**src/rtl/uart_rx_reader.sv**
```systemverilog
// uart_rx_reader: AXI4-Lite read initiator that polls the uartlite status
// register, drains the RX FIFO one byte at a time into a single-entry
// valid/ready holding register, and keeps sticky line and bus error flags.
//
//   state     | meaning
//   ----------+-----------------------------------------------------------
//   ST_WAIT   | idle gap between polls; also parks while a byte is held
//   ST_STAT_AR| status register read address phase (araddr 0x8)
//   ST_STAT_R | status register read data phase
//   ST_FIFO_AR| RX FIFO read address phase (araddr 0x0)
//   ST_FIFO_R | RX FIFO read data phase
module uart_rx_reader #(
  parameter int unsigned POLL_GAP = 16
) (
  input  logic        clk,
  input  logic        rst,
  output logic [3:0]  araddr,
  output logic        arvalid,
  input  logic        arready,
  input  logic [31:0] rdata,
  input  logic [1:0]  rresp,
  input  logic        rvalid,
  output logic        rready,
  output logic [7:0]  data,
  output logic        valid,
  input  logic        ready,
  output logic        overrun_err,
  output logic        frame_err,
  output logic        parity_err,
  output logic        bus_err,
  input  logic        err_clr
);

  localparam int CW = (POLL_GAP == 0) ? 1 : $clog2(POLL_GAP + 1);
  localparam logic [CW-1:0] GAP_LOAD = CW'(POLL_GAP);
  localparam logic [1:0] RESP_OKAY = 2'b00;

  typedef enum logic [2:0] {
    ST_WAIT    = 3'd0,
    ST_STAT_AR = 3'd1,
    ST_STAT_R  = 3'd2,
    ST_FIFO_AR = 3'd3,
    ST_FIFO_R  = 3'd4
  } state_t;

  state_t        state, next;
  logic [CW-1:0] gap_cnt;
  logic          stat_ok;
  logic          fifo_load;
  logic          bus_set;
  logic          unused_rdata;

  assign unused_rdata = ^rdata[31:8];

  // State register.
  always_ff @(posedge clk) begin
    if (rst) state <= ST_WAIT;
    else     state <= next;
  end

  // Next-state, response decode and AXI outputs decoded from state.
  always_comb begin
    next      = state;
    stat_ok   = 1'b0;
    fifo_load = 1'b0;
    bus_set   = 1'b0;
    arvalid   = (state == ST_STAT_AR) || (state == ST_FIFO_AR);
    rready    = (state == ST_STAT_R) || (state == ST_FIFO_R);
    araddr    = ((state == ST_FIFO_AR) || (state == ST_FIFO_R)) ? 4'h0 : 4'h8;
    unique case (state)
      ST_WAIT: begin
        if ((gap_cnt == '0) && !valid) next = ST_STAT_AR;
      end
      ST_STAT_AR: begin
        if (arready) next = ST_STAT_R;
      end
      ST_STAT_R: begin
        if (rvalid) begin
          if (rresp != RESP_OKAY) begin
            bus_set = 1'b1;
            next    = ST_WAIT;
          end else begin
            stat_ok = 1'b1;
            next    = rdata[0] ? ST_FIFO_AR : ST_WAIT;
          end
        end
      end
      ST_FIFO_AR: begin
        if (arready) next = ST_FIFO_R;
      end
      ST_FIFO_R: begin
        if (rvalid) begin
          if (rresp != RESP_OKAY) bus_set   = 1'b1;
          else                    fifo_load = 1'b1;
          next = ST_WAIT;
        end
      end
      default: next = ST_WAIT;
    endcase
  end

  // Poll gap timer: reload on every entry to WAIT, count down to zero and hold.
  // The count is frozen while a byte is held so the full gap always follows
  // the consumer taking the byte.
  always_ff @(posedge clk) begin
    if (rst) begin
      gap_cnt <= GAP_LOAD;
    end else if ((state != ST_WAIT) && (next == ST_WAIT)) begin
      gap_cnt <= GAP_LOAD;
    end else if ((state == ST_WAIT) && (gap_cnt != '0) && !valid) begin
      gap_cnt <= gap_cnt - CW'(1);
    end
  end

  // Single-entry output holding register; data keeps its value after consume.
  always_ff @(posedge clk) begin
    if (rst) begin
      data  <= 8'h00;
      valid <= 1'b0;
    end else if (fifo_load) begin
      data  <= rdata[7:0];
      valid <= 1'b1;
    end else if (valid && ready) begin
      valid <= 1'b0;
    end
  end

  // Sticky error flags; a set in the same cycle as err_clr wins.
  always_ff @(posedge clk) begin
    if (rst) begin
      overrun_err <= 1'b0;
      frame_err   <= 1'b0;
      parity_err  <= 1'b0;
      bus_err     <= 1'b0;
    end else begin
      overrun_err <= (overrun_err & ~err_clr) | (stat_ok & rdata[5]);
      frame_err   <= (frame_err   & ~err_clr) | (stat_ok & rdata[6]);
      parity_err  <= (parity_err  & ~err_clr) | (stat_ok & rdata[7]);
      bus_err     <= (bus_err     & ~err_clr) | bus_set;
    end
  end

endmodule

```
**config.mk**
```make
export PLATFORM = ihp-sg13g2
export DESIGN_NAME = uart_rx_reader
export DESIGN_NICKNAME = d
export VERILOG_FILES = /design/src/rtl/uart_rx_reader.sv
export SDC_FILE = /design/constraint.sdc
export NUM_CORES = 1
export LEC_CHECK = 0
export ABC_AREA = 0
export BUFFER_PORTS_ARGS = -buffer_cell sg13g2_buf_2
export CORE_MARGIN = 24
export CORE_UTILIZATION = 47
export DETAILED_ROUTE_END_ITERATION = 12
export HOLD_SLACK_MARGIN = 0.06
export PLACE_DENSITY = 0.8
export SKIP_CTS_REPAIR_TIMING = 1
export SYNTH_ARGS = -nofsm -noshare
export SYNTH_HDL_FRONTEND = slang
export SYNTH_SLANG_ARGS = --single-unit
```
**constraint.sdc**
```tcl
create_clock -name clk -period 1.4 [get_ports clk]
set_clock_uncertainty 0.1 [all_clocks]
set_input_delay 0.14 -clock clk [delete_from_list [all_inputs] [get_ports clk]]
set_output_delay 0.14 -clock clk [all_outputs]
set_load 0.005 [all_outputs]
```
-- After elaboration in Yosys (flattened, before gate mapping)
Index checks and enable logic that the tools add are counted.
- reductions and logical operators: 18
- bitwise operators: 12
- multiplexer cells: 18
- add/subtract/negate cells: 1
- equal/unequal tests: 4
- operators by type and width (kind ; number):
    $mux W3 ; 5
    $pmux W3 S5 ; 1
    $mux W1 ; 9
    $and A1 B1 Y1 ; 7
    $eq A3 B2 Y1 const B ; 2
    $logic_not A3 Y1 ; 2
    $logic_and A1 B1 Y1 ; 5
    $logic_not A5 Y1 ; 1
    $reduce_bool A5 Y1 ; 1
    $sub A5 B1 Y5 const B ; 1
    $mux W2 ; 2
    $mux W4 ; 1
    $or A1 B1 Y1 ; 4
    $reduce_bool A2 Y1 ; 2
    $reduce_or A2 Y1 ; 2
    $eq A3 B1 Y1 const B ; 1
    $eq A3 B3 Y1 const B ; 1
    $logic_or A1 B1 Y1 ; 3
    $reduce_bool A3 Y1 ; 1
    $logic_not A1 Y1 ; 1
    $not A1 Y1 ; 1
- input bits: 40
- register bits after elaboration: 21

-- Longest topological paths before layout
Gate-level depths: netlist (run 1).
- depth in word-level cells: 7
- gate-level depth with buffers: 6
- gate-level depth less buffers: 4

-- Worst setup path before layout (run 1)
Ideal clock, no wire load.
- path kind: register to register
- start: reg state[0]
- end: reg gap_cnt[1]
- arrival time: 0.888 ns
- buffers on the path: 1
- setup slack: 0.274 ns
- cell stages (with the launch flop): 6
- period minus slack after synthesis: 1.126 ns
- cells stage by stage: dfrbpq_1 > buf_16 > nand2b_2 > nor4_2 > a221oi_1 > a221oi_1
- cells in the longest elaborated chain, start to end: 5
- elaborated cells on any way between the ends: 17
- those cells by class: 4 x eq/ne; 6 x mux; 7 x reduce/logical
- RTL lines (what ; line ; source):
    start: declaration ; 46 ; state_t state, next;
    start signal: assignment ; 58 ; else state <= next;
    $eq A3 B3 Y1, or another cell as far along ; 70 ; unique case (state)
    $pmux W3 S5 ; 70 ;
    $logic_not A3 Y1 ; 108 ; end else if ((state != ST_WAIT) && (next == ST_WAIT)) begin
    $logic_and A1 B1 Y1 ; 108 ;
    $reduce_or A2 Y1 (no source line) ; n/a ;
    end signal: assignment ; 111 ; gap_cnt <= gap_cnt - CW'(1);
    end: declaration ; 47 ; logic [CW-1:0] gap_cnt;
Several ways; a longest one is shown, not always the timed one.
A chain may end at the register's enable or synchronous reset.

-- Final worst setup path (run 1)
- start: reg state[2]
- end: reg gap_cnt[2]
The elaborated chain is that of the path after synthesis.

==> results of run 1 <==
[cell usage after synthesis, drive strengths merged (3+ instances only)]
library cell  number  area (um2)
a21oi              5        45.4
dfrbpq            21        1030
or4                4        61.7
nand2              3        21.8
a221oi             5        72.6
mux2               8         145
a22oi              5        54.2
buf                9         142
nand2b             8        83.5
nor2b              9        81.6
or2                4        41.7
o21ai              6        54.4
inv                3        16.3
nor2              11        79.8
[cells by family (layout without fill, tap and decap cells)]
kind of cell | count (synthesis) | count (layout) | synth area share [%]
other cells | 2 | 24 | 0.707
mux | 8 | 8 | 7.07
flops | 21 | 21 | 50.1
compound gates | 23 | 23 | 12.3
simple gates | 46 | 46 | 22.1
buf+inv | 12 | 56 | 7.69
[tightest hold or removal path, delay by kind of cell]
kind / cells / cell delay (ns)
buf+inv: 1 / 0.07
compound gates: 1 / 0.07
simple gates: 1 / 0.04
[metrics by stage]
stage	total power, mW	util, %	worst slack, ns
CTS	1.43	62.2	0.0976
global route	1.50	64.6	0.0174
detailed placement	1.23	60.6	0.117
finish	1.44	64.6	0.126
floorplan	1.20	-	0.274
global placement	1.22	60.6	0.170
[power breakdown]
| part | internal (mW) | switching, mW |
|---|---|---|
| clock network | 0.0778 | 0.128 |
| logic | 0.152 | 0.150 |
| registers | 0.892 | 0.0366 |
[layer usage]
layer	vias to the layer above	part of all wire, %	GRT usage (%)
Metal1	516	-	-
Metal2	400	55	11.7
Metal3	23	42	6.86
Metal4	0	3.2	0
Metal5	-	0	0
[cells in the final DEF, fill, tap and decap left out, drive strengths merged, types with 6 or more instances in the layout]
master,synthesis,final
inv,3,6
nor2,11,11
tiehi,1,21
dfrbpq,21,21
dlygate4sd3,0,6
nor2b,9,9
nand2b,8,8
o21ai,6,6
mux2,8,8
buf,9,44
[worst max-delay path by stage]
stage             start    endpoint  slack [ns]
6_report       state[2]  gap_cnt[2]        0.13
5_1_grt        state[2]  gap_cnt[2]        0.02
3_3_place_gp   state[2]  gap_cnt[0]        0.17
3_5_place_dp   state[2]  gap_cnt[0]        0.12
4_1_cts        state[2]  gap_cnt[0]         0.1
2_1_floorplan  state[0]  gap_cnt[1]        0.27
[cell type report]
class                   instances  area, um2
clock buffers                   5       45.4
clock inverters                 3       16.3
fillers                       216       1410
inverters                       3       16.3
multi-input cells              77        851
flip-flops and latches         21       1030
tie cells                      24        174
repair buffers                 45        439
[registers in the layout (all words and copies together), names as in the netlist]
register and count:
gap_cnt 5, data 8, frame_err 1, bus_err 1, valid 1, overrun_err 1, parity_err 1, state 3
==> results.md, run 1 <==
- Static leakage: 98.2 nW
- Worst-path maximum fanout: 6
- Reg2Reg Depth: 4
- Gp weighted congestion: 0.501
- Worst Hold Depth: 3
- Cell Rows: 16
- IO Pins: 59
- Tcrit/Tclk final: 91.0%
- Worst setup EP type: flip-flop
- Bufs and invs on worst path: 1
- Tap Cells: 0
- Clock sinks: 21
- Avg Cell Area, Syn: 18.3 um2
- Hold/Removal Path Class: in -> reg
- Slowest cell on the critical path: a221oi_1
- Via count of the first global-routing pass: 938
- Final min period: 1.27 ns
- Hold Worst Slack: 0.0617 ns
- Slew margin rel.: 84.0%
- R2R Path End: gap_cnt[2]
- Wire length on Metal2: 2.29 mm
- Reg clk slew, reported paths: 0.06 ns
- Fmax: 0.785 GHz
- Gr usage total: 4.50%
- CP Class: reg -> reg
- Chip width: 114 um
- Metal4 wire length: 133 um
- HPWL after DPL: 3.29 mm
- Setup TNS: 0 ns
- Endpoints failing hold: 0
- Worst-Skew Late Latency: 0.19 ns
- CTS buffer count: 5
- Cell Count, Final, Fillers Out: 178
- Cell count along the critical path: 4
- Min-delay src: rdata[0]
- P&R area growth vs syn: 25.3%
- CP Cell Sequence: buf_1, nor2b_1, a221oi_1, a221oi_1
- WL Metal3: 1.73 mm
- Initial DRC count: 86
- CTS Buffer Depth: 2
- First-pass GRT wire length: 6.11 mm
- TritonCTS clock tree: built
- Placed cell areas: 2410 um2
- Slew @ Worst Pin: 0.401 ns
- Initial Utilization: 51.6%
- Setup Viol. Count Final: 0
- Slowest cell delay on critical path: 0.38 ns
- DRT Wirelength: 4.15 mm
- Drt drc: 0
- Sequential cell area fraction in the yosys report: 50.1%
- Inst Count DP: 164
- Drt first pass iters: 4
- Worst Path Required: 1.34 ns
- Max-slew violations: 0
- Max-cap violation count: 0
- Hold Path End: state[1]
- Full die area: 13000 um2
- CORE AREA: 3980 um2
- Port bufs: 31
- Most used DFF post-synth: dfrbpq_1
- FF-to-FF setup slack: 0.13 ns
- Startpoint types: flip-flop
- CP arrival: 1.22 ns
- Initial antenna violation count: 0
- Pwr/cell area: 559 nW/um2
- Synthesized instance count: 112
- Via Count: 939
- Ys Warns: 1
- # H-tree levels: 2
- Number of distinct library cells after synthesis: 27
- Status: completed
- Vias per inst: 5.28
- Post-Syn Area: 2050 um2
- Crit-path most repeated cell: a221oi_1
- Die Ht: 114 um
- Largest net degree at the start of global routing: 9
- Nets@finish: 217
- Antenna Violating Nets Remaining: 0
- CP delay by family, top: compound AO/OA/AOI/OAI gates
- Post-synthesis register bit count: 21
- Final Cell Area: 2570 um2
- VDD IR-drop max: 3.95 mV
- Critical R2R Launch: state[2]
- Routed length per instance: 23.3 um
- Root buf cell: buf_2
- Max-fanout violation count: 0
- RSZ-0062 raised after global routing: false
- Total grt overflow: 0
- # diodes: 0
- Share of cells above drive strength 1: 25.3%
Power figures use the tool's default switching activity.
==> run 2: changes to the inputs <==
--- a/config.mk
+++ b/config.mk
@@ -8,10 +8,10 @@
 export ABC_AREA = 0
 export BUFFER_PORTS_ARGS = -buffer_cell sg13g2_buf_2
 export CORE_MARGIN = 24
-export CORE_UTILIZATION = 47
+export CORE_UTILIZATION = 43
 export DETAILED_ROUTE_END_ITERATION = 12
 export HOLD_SLACK_MARGIN = 0.06
-export PLACE_DENSITY = 0.8
+export PLACE_DENSITY = 0.74
 export SKIP_CTS_REPAIR_TIMING = 1
 export SYNTH_ARGS = -nofsm -noshare
 export SYNTH_HDL_FRONTEND = slang
==> run 2 against run 1 <==
Via count is 2.2% higher. Highest routed layer unchanged. Worst hold slack about the same. Critical endpoint is now data[1]. Register-to-register slack about the same.
==> results.md, run 2 (synthesis results as in run 1) <==
- Routed length per instance: 24.4 um
- CORE AREA: 4410 um2
- Initial antenna violation count: 0
- Hold/Removal Path Class: in -> reg
- Root buf cell: buf_2
- R2R Path End: data[1]
- First-pass GRT wire length: 6.70 mm
- Most frequent cells in the layout: buf_2 (37), tiehi (21), dfrbpq_1 (19)
- Slew @ Worst Pin: 0.388 ns
- Worst Hold Depth: 3
- Worst slack at placement: 0.0750 ns
- Full die area: 13700 um2
- Reg2Reg Depth: 5
- TritonCTS clock tree: built
- Worst setup EP type: flip-flop
- Max-fanout violation count: 0
- P&R area growth vs syn: 25.5%
- Metal4 wire length: 70 um
- Pwr Total: 1.45 mW
- FF-to-FF setup slack: 0.12 ns
- Via count of the first global-routing pass: 1014
- RSZ-0062 raised after global routing: false
- Nets@finish: 217
- Tcrit/Tclk final: 91.1%
- Worst-path maximum fanout: 8
- VDD IR-drop max: 4.43 mV
- Min-delay src: arready
- Chip width: 117 um
- Die Ht: 117 um
- Max-cap violation count: 0
- Total grt overflow: 0
- Gr usage total: 4.46%
- Top layer in use: Metal4
- Slowest cell on the critical path: or4_2
- Setup ws final: 0.124 ns
- # H-tree levels: 2
- CTS buffer count: 5
- Startpoint types: flip-flop
- Clock sinks: 21
- Top reg by flops: data
- Final min period: 1.28 ns
- Hold Worst Slack: 0.0613 ns
- Setup Viol. Count Final: 0
- IO Pins: 59
- Status: completed
- Port bufs: 31
- Initial Utilization: 46.5%
- Slowest cell delay on critical path: 0.30 ns
- CTS Buffer Depth: 2
- Largest net degree at the start of global routing: 9
- Vias per inst: 5.39
- Slew margin rel.: 84.5%
- FILL cells: 251
- Fmax: 0.784 GHz
- HPWL after DPL: 3.48 mm
- Critical R2R Launch: state[1]
- Max-slew violations: 0
- Reg clk slew, reported paths: 0.06 ns
- Max reg flops: 8
- Static leakage: 125 nW
- Setup TNS: 0 ns
- Most common cell after layout, fill and taps aside: buf_2
- Gp weighted congestion: 0.495
- Wire length on Metal2: 2.50 mm
- Endpoints failing hold: 0
- Drt first pass iters: 4
- CP Cell Sequence: nand2b_1, or4_2, buf_2, mux2_1, nor2b_1
- Pwr/cell area: 562 nW/um2
- Initial DRC count: 53
- Worst Path Required: 1.37 ns
- Top flop regs: data (8), gap_cnt (5), state (3)
- DRT Wirelength: 4.34 mm
- WL Metal3: 1.77 mm
- Hold Path End: state[2]
- Via Count: 960
- # diodes: 0
- Tap Cells: 0
- Share of cells above drive strength 1: 26.4%
- Drt drc: 0
- Cell Rows: 17
- CP Class: reg -> reg
- Worst-Skew Late Latency: 0.19 ns
- Antenna Violating Nets Remaining: 0
- CP arrival: 1.25 ns
## run 2: layout make-up
type | instances | area [um2] | area share (%)
clock buffers | 5 | 45.4 | 1.76
clock inverters | 3 | 16.3 | 0.634
inverters | 3 | 16.3 | 0.634
multi-input cells | 77 | 851 | 33.1
flip-flops and latches | 21 | 1030 | 40.1
tie cells | 24 | 174 | 6.77
repair buffers | 45 | 439 | 17.1
## run 2: how the worst max path moves through the flow
stage                  start         end  slack, ns  cells past startpoint
global placement    state[1]     data[2]       0.12                      5
floorplan           state[0]  gap_cnt[1]       0.27                      5
global route        state[1]     data[4]       0.03                      5
finish              state[1]     data[1]       0.12                      5
detailed placement  state[1]     data[4]       0.08                      5
CTS                 state[1]     data[4]       0.04                      5
## run 2: routing by layer
layer,up-vias,GRT usage (%)
Metal3,23,6.81
Metal5,-,0
Metal4,0,0
Metal2,425,11.6
Metal1,512,-
## run 2: metrics by stage
step           std cells  util (%)  area [um2]
2_1_floorplan        134         -        2210
3_3_place_gp         164      54.6        2410
3_5_place_dp         164      54.6        2410
4_1_cts              172      56.0        2470
5_1_grt              178      58.4        2570
6_report             178      58.4        2570
## run 2: power by group
part           internal (mW)  switching [mW]
Sequential             0.893          0.0444
Clock                 0.0778           0.129
Combinational          0.154           0.149
## run 2: worst max-delay path, delay by kind of cell (launching register included)
kind	cells	cell delay [ns]
mux	1	0.15
buf+inv	1	0.14
simple gates	3	0.53
flops	1	0.23
